--- config.mk ---
export PLATFORM = ihp-sg13g2
export DESIGN_NAME = up_down_counter_spec
export DESIGN_NICKNAME = d
export VERILOG_FILES = /design/src/rtl/up_down_counter_spec.sv
export SDC_FILE = /design/constraint.sdc
export NUM_CORES = 1
export LEC_CHECK = 0
export ABC_CLOCK_PERIOD_IN_PS = 3310
export BUFFER_PORTS_ARGS = -buffer_cell sg13g2_buf_1
export CORE_UTILIZATION = 45
export CTS_BUF_LIST = sg13g2_buf_4
export DETAILED_ROUTE_END_ITERATION = 8
export GPL_ROUTABILITY_DRIVEN = 1
export PLACE_DENSITY = 0.69
export SLEW_MARGIN = 10
export SYNTH_ARGS = -nofsm -noshare
export SYNTH_HDL_FRONTEND = slang
export SYNTH_SLANG_ARGS = --single-unit
--- constraint.sdc ---
create_clock -name clk -period 3.31 [get_ports clk]
set_clock_uncertainty 0.2 [all_clocks]
set_input_delay 0.4965 -clock clk [delete_from_list [all_inputs] [get_ports clk]]
set_output_delay 0.4965 -clock clk [all_outputs]
set_load 0.01 [all_outputs]
--- src/rtl/up_down_counter_spec.sv ---
// Loadable 8-bit up/down counter with a one-cycle wrap pulse.
// The first clock edge after reset loads the start value; later edges add or subtract the step.
module up_down_counter_spec (
    input  logic       clk,
    input  logic       rst,
    input  logic [7:0] a,
    input  logic [7:0] b,
    input  logic       up,
    input  logic       dn,
    output logic [7:0] q,
    output logic       overflow
);

    // state   | meaning
    // ST_LOAD | reset released, next edge captures a into q
    // ST_RUN  | loaded, counting by b on up/dn requests
    typedef enum logic {
        ST_LOAD = 1'b0,
        ST_RUN  = 1'b1
    } state_t;

    state_t     state, state_nxt;
    logic [7:0] q_nxt;
    logic       ovf_nxt;
    logic [8:0] sum;
    logic [8:0] diff;

    always_ff @(posedge clk or negedge rst) begin
        if (!rst) begin
            state    <= ST_LOAD;
            q        <= 8'd0;
            overflow <= 1'b0;
        end else begin
            state    <= state_nxt;
            q        <= q_nxt;
            overflow <= ovf_nxt;
        end
    end

    // The ninth bit of each result is the carry (up) or borrow (down).
    assign sum  = {1'b0, q} + {1'b0, b};
    assign diff = {1'b0, q} - {1'b0, b};

    always_comb begin
        state_nxt = state;
        q_nxt     = q;
        ovf_nxt   = 1'b0;
        unique case (state)
            ST_LOAD: begin
                q_nxt     = a;
                state_nxt = ST_RUN;
            end
            ST_RUN: begin
                if (up && !dn) begin
                    q_nxt   = sum[7:0];
                    ovf_nxt = sum[8];
                end else if (dn && !up) begin
                    q_nxt   = diff[7:0];
                    ovf_nxt = diff[8];
                end
            end
            default: state_nxt = ST_LOAD;
        endcase
    end

endmodule

==> results.ini, run 1 <==
[layout]
fill_cells = 242
sequential_cell_area_um2 = 490
nets = 192
area_taken_by_multi_input_logic_gates_um2 = 1200
final_util_pct = 53.7
drive_above_1_share_pct = 2.94
layout.cells.most_common_list = buf_1, a21oi_1, nand2_1, nor2_1, xnor2_1
commonest_non_fill_non_tap_cell_in_the_layout = buf_1
syn2layout_area_growth_pct = 14.3
num_antenna_cells = 0

[cts]
clk_latency_ps = 170
resized_gates_after_cts = 0
cts.root.buffer_cell = buf_4
tritoncts = done
cts_hold_buffers = 0
cts_sinks = 10
htree_levels = 1
cts_max_path_buffers = 2
worst_setup_hold_path_clk_slew_ps = 40
cts_setup_buffers = 0
cts_buffers = 3

[placement]
gpl.final_weighted_congestion = 0.479
dp.final_hpwl_mm = 2.92
placement.setup.worst_slack_ps = 1130
numPortBuffers = 28

[route]
final_antenna_net_count = 0
detailedRoute.firstIterationViolations = 66
drc = 0
post_drt_wl_per_cell_um = 20.4
routed-via-count = 1031
dr.pass1.iters = 4
routed_vias_inst = 6.06
wl_mm = 3.47

[floorplan]
floorplan.initialDensity_pct = 47.0
dieHeight_um = 97.8
fp-row-count = 16
area_of_the_die_um2 = 9560
die_w_um = 97.8
floorplan.tapcells = 0
design.core.area_um2 = 3770
io_pins = 29

[setup_path]
worstSetupPathType = input port to flop
timing.critical_path.required_ps = 3160
critical_path.max_fanout = 6
crit_slowest_cell = a221oi_1
worstSetupStartpointType = input port
slowest_delay_ps = 250
path_cells = buf_1, a21o_1, a221oi_1, o21ai_1, a21oi_1, a221oi_1, a21oi_1, a22oi_1, nand4_1, nand4_1
worst-endpoint-arrival_ps = 1870
worst_setup_path_end_kind = flop

[global_route]
vias_in_the_first_global_route = 1048
antenna_violations_before_repair = 0
grt_start_max_net_pins = 9
global_route_wire_length_before_repair_mm = 5.93
grt_overflow_total = 0
global_route.usage.total_pct = 5.56

[sta]
finalSetupViolations = 0
setup-tns-final_ps = 0
worst_pin_slew_ps = 228
slew_hr_pct = 90.9
max_fanout_violation_count = 0
finalHoldViolations = 0
maxClockFrequency_mhz = 494
finalWorstSetupSlack_ps = 1290
timing.final.max_slew_violations = 0
final_min_period_over_clock_period_pct = 61.1
final_period_minus_worst_setup_slack_ps = 2020
hold_ws_ps = 227
grt_setup_unrepaired = no

[pwr]
pwr_cell_area_nw_per_um2 = 213
power.ir.vdd_worst_mv = 1.61
total_power_mw = 0.432
cellLeakagePower_nw = 114

[logic_synthesis]
synthesis.yosys.warnings = 1
synth-seq-area-share_pct = 27.6
netlist_instances = 137
post_synth_main_area_contributors = dfrbpq_1, xnor2_1, a21oi_1
post-synth-top-area-cell = dfrbpq_1
synth_area_per_cell_um2 = 12.9
synth_seq_cells = 10
synth_top_area_share_pct = 27.6
ys_types = 29
netlist_area_um2 = 1770
synth_nets = 157

[job]
maxCapViolCount = 0

[worst_hold_path]
min_path_type = flop to flop

[outcome]
status = completed

==> cell type report <==
type                    instances  area share [%]
clock buffers                   3            2.15
inverters                       8            2.15
multi-input cells             114            59.0
flip-flops and latches         10            24.2
tie cells                       1           0.358
repair buffers                 34            12.2
==> registers in the layout, indices dropped and copies added (netlist names) <==
signal	flops
overflow	1
state	1
q	8
==> Yosys cell counts (all sizes together) <==
cell and count:
a21o 2, a21oi 18, a221oi 5, a22oi 6
and2 2, and3 1, buf 4, dfrbpq 10
inv 8, mux2 5, nand2 14, nand2b 5
nand3 4, nand3b 1, nand4 3, nor2 11
nor2b 5, nor3 2, nor4 1, o21ai 10
or2 2, or3 1, or4 2, tiehi 1
xnor2 11, xor2 3
==> cell families after synthesis <==
| logic type | after synthesis | share of synthesized area [%] |
|---|---|---|
| and+or+nand+nor | 54 | 27.0 |
| AOI/OAI and AO/OA | 41 | 23.8 |
| xor gates and xnor gates | 14 | 11.5 |
| buffers and inverters | 12 | 4.50 |
| DFF | 10 | 27.6 |
| muxes | 5 | 5.12 |
| other | 1 | 0.409 |
==> per-stage QoR <==
step	instance area, um2	std cells
finish	2030	170
global route	2030	170
CTS	2030	170
detailed placement	1980	167
global placement	1980	167
floorplan	1770	137
==> final timing paths <==
path | cells after the start | start | to | slack [ps]
max in group asynchronous | 2 | rst | q[2] | 2290
setup reg to reg | 9 | q[0] | q[7] | 1470
hold reg to reg | 4 | q[7] | overflow | 230
setup / recovery | 10 | b[0] | q[7] | 1290
min in group asynchronous | 1 | rst | overflow | 360
hold / removal | 4 | q[7] | overflow | 230
==> metal layers <==
metal / part of all wire [%] / vias up / wire length [um] / track usage (%)
Metal1: - / 558 / - / -
Metal2: 53 / 448 / 1840 / 15.1
Metal3: 44 / 25 / 1520 / 8.08
Metal4: 3.1 / 0 / 108 / 0
Metal5: 0 / - / 0 / 0
==> power by group <==
part	internal, mW	switching [mW]
clock	0.0332	0.0246
sequential	0.191	0.0222
combinational	0.0760	0.0849
total	0.300	0.132
==> worst max-delay path: cells and delay by family <==
kind            cells  cell delay (ps)
simple gates        2              210
compound gates      7             1040
buf+inv             1              110
No activity file was read; power rests on OpenSTA's default activity.
==> inputs of run 2 (changes only) <==
--- a/config.mk
+++ b/config.mk
@@ -5,13 +5,15 @@
 export SDC_FILE = /design/constraint.sdc
 export NUM_CORES = 1
 export LEC_CHECK = 0
-export ABC_CLOCK_PERIOD_IN_PS = 3310
+export ABC_AREA = 1
+export ABC_CLOCK_PERIOD_IN_PS = 2000
 export BUFFER_PORTS_ARGS = -buffer_cell sg13g2_buf_1
-export CORE_UTILIZATION = 45
+export CORE_AREA = 18 18 81 84
 export CTS_BUF_LIST = sg13g2_buf_4
 export DETAILED_ROUTE_END_ITERATION = 8
+export DIE_AREA = 0 0 99 102
 export GPL_ROUTABILITY_DRIVEN = 1
-export PLACE_DENSITY = 0.69
+export PLACE_DENSITY = 0.66
 export SLEW_MARGIN = 10
 export SYNTH_ARGS = -nofsm -noshare
 export SYNTH_HDL_FRONTEND = slang
==> constraint.sdc (replaced) <==
create_clock -name clk -period 2 [get_ports clk]
set_clock_uncertainty 0.2 [all_clocks]
set_input_delay 0.3 -clock clk [delete_from_list [all_inputs] [get_ports clk]]
set_output_delay 0.3 -clock clk [all_outputs]
set_load 0.01 [all_outputs]
==> run 2 against run 1 <==
Die area grew 5.6%. Cell count grew 1.2%. Critical path depth grew 3. Combinational power grew 54%. Sequential share of layout area grew 1.8 points. Sequential cell count is the same. Sequential power grew 59%.
==> results.ini, run 2 <==
[logic_synthesis]
netlist_top_cells_count = nand2_1, inv_1, a21oi_1
synth_nets = 160
compound_cell_area_share_of_the_yosys_netlist_pct = 20.2
synth-xor-area-share_pct = 7.03
post-synth-top-area-cell = dfrbpq_1
synth_simple_gate_area_share_pct = 33.5
postSynth.topFlopCell = dfrbpq_1
ys_types = 22
synth-seq-area-share_pct = 29.7
netlist_instances = 140
main_combinational_cell_family_by_area_after_synthesis = simple AND/OR/NAND/NOR gates
synthesis.yosys.warnings = 1
synthMostInstantiatedCell = nand2_1
post_synth_main_area_contributors = dfrbpq_1, nand2_1, nand2_2
synth_seq_cells = 10
multiplexer_share_of_the_synthesized_area_pct = 0
netlist_area_um2 = 1650
synth_top_area_share_pct = 29.7
synth_area_per_cell_um2 = 11.8

[floorplan]
floorplan.tapcells = 0
area_of_the_die_um2 = 10100
dieHeight_um = 102
fp-row-count = 17
floorplan.initialDensity_pct = 41.2
design.core.area_um2 = 4010
die_w_um = 99
io_pins = 29

[setup_path]
worstSetupPathType = flop to flop
slowest_delay_ps = 230
worst_path_most_repeated_cell = nand2_1
worst_setup_path_end_kind = flop
crit_slowest_cell = dfrbpq_1
worstSetupStartpointType = flop
timing.critical_path.required_ps = 1850
worst-endpoint-arrival_ps = 1430
critical_path.max_fanout = 5
path_cells = nand2_1, a21oi_1, o21ai_1, a21oi_1, nand2_1, nand3_1, nand3_1, nand2_1, nand2_2, nand3_1, nand3_1, nand2_1, nand2_1

[placement]
dp.final_hpwl_mm = 2.89
placement.setup.worst_slack_ps = 246
numPortBuffers = 28
gpl.final_weighted_congestion = 0.502
placed_cells_incl_taps = 169

[cts]
cts.root.buffer_cell = buf_4
cts_buffers = 3
resized_gates_after_cts = 0
cts_sinks = 10
clk_latency_ps = 170
cts_setup_buffers = 0
worst_setup_hold_path_clk_slew_ps = 40
cts_hold_buffers = 0
htree_levels = 1
tritoncts = done
cts_max_path_buffers = 2

[global_route]
grt_overflow_total = 0
global_route_wire_length_before_repair_mm = 5.59
global_route.usage.total_pct = 4.87
antenna_violations_before_repair = 0
grt_start_max_net_pins = 9
vias_in_the_first_global_route = 956

[sta]
final_min_period_over_clock_period_pct = 79.0
worst_pin_slew_ps = 327
finalHoldViolations = 0
setup-tns-final_ps = 0
slew_hr_pct = 87.0
hold_ws_ps = 139
timing.final.max_slew_violations = 0
max_fanout_violation_count = 0
final_period_minus_worst_setup_slack_ps = 1580
maxClockFrequency_mhz = 633
grt_setup_unrepaired = no
finalWorstSetupSlack_ps = 419
finalSetupViolations = 0

[route]
post_drt_wl_per_cell_um = 19.5
detailedRoute.firstIterationViolations = 34
final_antenna_net_count = 0
drc = 0
routed_vias_inst = 5.44
routed-via-count = 936
dr.pass1.iters = 4
wl_mm = 3.36

[layout]
largest_register_ff_count = 8
layout.cells.most_common_list = buf_1, nand2_1, inv_1, a21oi_1
drive_above_1_share_pct = 9.88
fill_cells = 259
syn2layout_area_growth_pct = 14.3
commonest_non_fill_non_tap_cell_in_the_layout = buf_1
biggestRegsByFlops = q: 8 flops, overflow: 1 flops, state: 1 flops
stdcell_count = 172
nets = 194
sequential_cell_area_um2 = 490
area_taken_by_multi_input_logic_gates_um2 = 1000
largest_register = q
num_antenna_cells = 0

[job]
maxCapViolCount = 0

[pwr]
cellLeakagePower_nw = 140
power.ir.vdd_worst_mv = 1.93
pwr_cell_area_nw_per_um2 = 364

[outcome]
status = completed

[worst_hold_path]
min_path_type = flop to flop

==> run 2: changes by cell type in the layout (fill, tap and decap cells not counted), moves of 3 or more <==
cell      previous run  this run
a21o_1               2         5
nand2_2              0        13
nand2_1             14        21
a22oi_1              6         1
inv_1                8        19
xor2_1               3         6
nor2b_1              5         1
a21oi_1             17        14
nand4_1              3         0
a221oi_1             5         0
mux2_1               5         0
o21ai_1             10        13
xnor2_1             11         2
==> run 2: kinds of logic after synthesis <==
| group | after synthesis |
|---|---|
| buf+inv | 23 |
| compound gates | 34 |
| other cells | 1 |
| simple gates | 64 |
| xor+xnor | 8 |
| flops | 10 |
==> run 2: where the power goes <==
group	switching, mW	internal [mW]
sequential	0.0247	0.314
combinational	0.145	0.103
clock	0.0448	0.0551
==> run 2: metal layers <==
metal / GRT usage [%] / up-vias / routed length [um]
Metal1: - / 519 / -
Metal3: 7.51 / 15 / 1400
Metal4: 0 / 0 / 82
Metal2: 12.5 / 402 / 1880
Metal5: 0 / - / 0
==> run 2: final timing paths <==
check                           start    end  slack, ps  cells after the start
worst max-delay path             q[1]   q[7]        420                     13
worst min-delay path             q[6]   q[6]        140                      2
worst max register to register   q[1]   q[7]        420                     13
worst min register to register   q[6]   q[6]        140                      2
max in group asynchronous         rst  state       1130                      2
min in group asynchronous         rst   q[4]        210                      1
==> run 2: worst max-delay path: cells and delay by family, from the launching register on <==
kind             cells  cell delay [ps]
AO/OA/AOI/OAI        3              320
flip-flops           1              230
AND/OR/NAND/NOR     10              720
==> run 2: final cells by class <==
type,count,area share [%]
Sequential cell,10,26.0
Clock buffer,3,2.31
Inverter,19,5.48
Timing Repair Buffer,33,12.7
Multi-Input combinational cell,106,53.2
Tie cell,1,0.385
==> run 2: metrics by stage <==
stage | cell area (um2) | power [mW] | utilization, %
after floorplan | 1650 | 0.521 | -
after global routing | 1890 | 0.734 | 47.1
after global placement | 1840 | 0.585 | 46.0
after detailed placement | 1840 | 0.590 | 46.0
final | 1890 | 0.687 | 47.1
after CTS | 1890 | 0.690 | 47.1
==> inputs of run 3 (changes only) <==
==> config.mk (replaced) <==
export PLATFORM = ihp-sg13g2
export DESIGN_NAME = up_down_counter_spec
export DESIGN_NICKNAME = d
export VERILOG_FILES = /design/src/rtl/up_down_counter_spec.sv
export SDC_FILE = /design/constraint.sdc
export NUM_CORES = 1
export LEC_CHECK = 0
export ABC_AREA = 0
export ABC_CLOCK_PERIOD_IN_PS = 1300
export BUFFER_PORTS_ARGS = -buffer_cell sg13g2_buf_1
export CORE_UTILIZATION = 45
export CTS_BUF_LIST = sg13g2_buf_4
export DETAILED_ROUTE_END_ITERATION = 8
export GPL_ROUTABILITY_DRIVEN = 1
export PLACE_DENSITY = 0.72
export SLEW_MARGIN = 10
export SYNTH_ARGS = -nofsm -noshare
export SYNTH_HDL_FRONTEND = slang
export SYNTH_SLANG_ARGS = --single-unit
==> constraint.sdc (replaced) <==
create_clock -name clk -period 1.3 [get_ports clk]
set_clock_uncertainty 0.2 [all_clocks]
set_input_delay 0.195 -clock clk [delete_from_list [all_inputs] [get_ports clk]]
set_output_delay 0.195 -clock clk [all_outputs]
set_load 0.01 [all_outputs]
==> run 3 against run 2 <==
The flow now finishes with violations (setup timing). Sequential power is 56% higher. Die area is 5.3% lower. Design area is 31% higher. Non-clock buffer count is 51 higher. First-iteration DRC count is 110% higher. Sequential share of layout area is 5.9 points lower. Fmax is 10% lower. Wire length is 31% higher. Worst hold slack worse by 130 ps. Worst setup slack worse by 880 ps. Critical path type unchanged.
==> results.ini, run 3 (synthesized netlist as in run 1, its figures left out) <==
[pwr]
total_power_mw = 1.24
switching_share_pct = 32.1
power_frac_clock_pct = 12.5
psw_mw = 0.397
power.share.sequential_pct = 42.7
power.ir.vdd_worst_mv = 5.73
cellLeakagePower_nw = 91.0
power.combinational.fraction_pct = 44.8
pwr_cell_area_nw_per_um2 = 502
internal-power_mw = 0.840

[route]
routed_vias_inst = 5.87
drc = 0
routed_metal4_length_um = 315
wl_mm = 4.41
routed-via-count = 1298
post_drt_wl_per_cell_um = 20.0
routed-wl-metal3_mm = 1.66
wl_metal2_mm = 2.43
final_antenna_net_count = 0
dr.pass1.iters = 4
detailedRoute.firstIterationViolations = 72

[floorplan]
die_w_um = 97.8
design.core.area_um2 = 3770
area_of_the_die_um2 = 9560
io_pins = 29
floorplan.tapcells = 0
fp-row-count = 16
floorplan.initialDensity_pct = 47.0
dieHeight_um = 97.8

[sta]
finalHoldViolations = 0
max_fanout_violation_count = 0
maxClockFrequency_mhz = 567
finalWorstSetupSlack_ps = -464
final_min_period_over_clock_period_pct = 136
hold_ws_ps = 11.3
slew_hr_pct = 90.7
setup-tns-final_ps = -2280
grt_setup_unrepaired = yes
final_period_minus_worst_setup_slack_ps = 1760
timing.final.max_slew_violations = 0
worst_pin_slew_ps = 234
finalSetupViolations = 6

[layout]
syn2layout_area_growth_pct = 39.1
layout.cells.most_common_list = buf_1, a21oi_1, nand2_1, xnor2_1
sequential_cell_area_um2 = 495
biggestRegsByFlops = q: 8 flops, overflow: 1 flops, state: 1 flops
area_taken_by_multi_input_logic_gates_um2 = 1230
nets = 242
final_util_pct = 65.3
fill_cells = 223
commonest_non_fill_non_tap_cell_in_the_layout = buf_1
largest_register_ff_count = 8
largest_register = q
num_antenna_cells = 0
drive_above_1_share_pct = 8.60

[placement]
dp.final_hpwl_mm = 3.52
placement.setup.worst_slack_ps = -521
numPortBuffers = 28
gpl.final_weighted_congestion = 0.471

[setup_path]
worstSetupStartpointType = flop
critical_path.max_fanout = 5
worstSetupPathType = flop to flop
worst_setup_path_end_kind = flop
timing.critical_path.required_ps = 1150
worst-endpoint-arrival_ps = 1620

[global_route]
global_route_wire_length_before_repair_mm = 7.07
grt_start_max_net_pins = 9
antenna_violations_before_repair = 0
global_route.usage.total_pct = 6.54
grt_overflow_total = 0
vias_in_the_first_global_route = 1217

[cts]
htree_levels = 1
tritoncts = done
worst_setup_hold_path_clk_slew_ps = 40
cts.root.buffer_cell = buf_4
clk_latency_ps = 170
cts_max_path_buffers = 2
cts_buffers = 3
cts_sinks = 10

[outcome]
status = finished, violations left
violations = setup timing

[job]
maxCapViolCount = 0

[worst_hold_path]
min_path_type = input port to flop

run 3: changes by cell type in the layout (fill, tap and decap cells not counted), sizes merged, moves of 3 or more:
cell    before  now
xnor2        2   11
o21ai       13   10
xor2         6    3
mux2         0    5
nand4        0    3
buf         36   85
a21oi       15   18
inv         19    9
nand2       34   14
a21o         5    2
a221oi       0    5
nor2b        1    5
a22oi        1    6
run 3: path summary, 6_finish.rpt:
path	to	cells after the start	slack, ps	startpoint
setup / recovery	q[6]	9	-460	q[0]
hold reg to reg	overflow	4	230	q[7]
max in group asynchronous	state	2	580	rst
hold / removal	q[0]	3	10	a[0]
setup reg to reg	q[6]	9	-460	q[0]
min in group asynchronous	q[5]	1	20	rst
run 3: area by class of cell:
type                            count  share of cell area, %
Inverter                            8                   1.77
Tie cell                            1                  0.294
Clock inverter                      1                  0.221
Sequential cell                    10                   20.1
Clock buffer                        3                   1.77
Multi-Input combinational cell    114                   49.8
Timing Repair Buffer               84                   26.0
run 3: layer usage:
layer | GRT usage (%) | part of all wire (%) | vias to the layer above
Metal1 | - | - | 664
Metal2 | 19.0 | 55 | 569
Metal3 | 8.55 | 38 | 65
Metal4 | 0 | 7.1 | 0
Metal5 | 0 | 0 | -
run 3: timing repair:
action	in CTS	in global routing
pin swaps	10	20
hold endpoints to repair	2	0
setup buffers	3	4
setup endpoints to repair	7	7
gates resized for setup	0	9
hold buffers	2	0
run 3: worst max-delay path: stages, from the launching register on:
cell and delay, ps:
dfrbpq_2 200, nand2b_2 120, a221oi_1 210, or4_1 150
nand3_1 160, a21oi_2 170, a221oi_1 110, a21oi_1 110
xnor2_1 110, mux2_1 120
run 3: power by group through the flow:
stage / sequential (mW) / clock (mW) / combinational (mW)
after floorplan: 0.553 / 0 / 0.284
after global placement: 0.527 / 0 / 0.491
after detailed placement: 0.530 / 0 / 0.514
after CTS: 0.525 / 0.158 / 0.529
after global routing: 0.535 / 0.170 / 0.613
final: 0.528 / 0.155 / 0.554
run 3: through the flow:
stage	area [um2]	std cells
global placement	2310	210
floorplan	1780	137
CTS	2410	218
global route	2470	221
finish	2470	221
detailed placement	2310	210
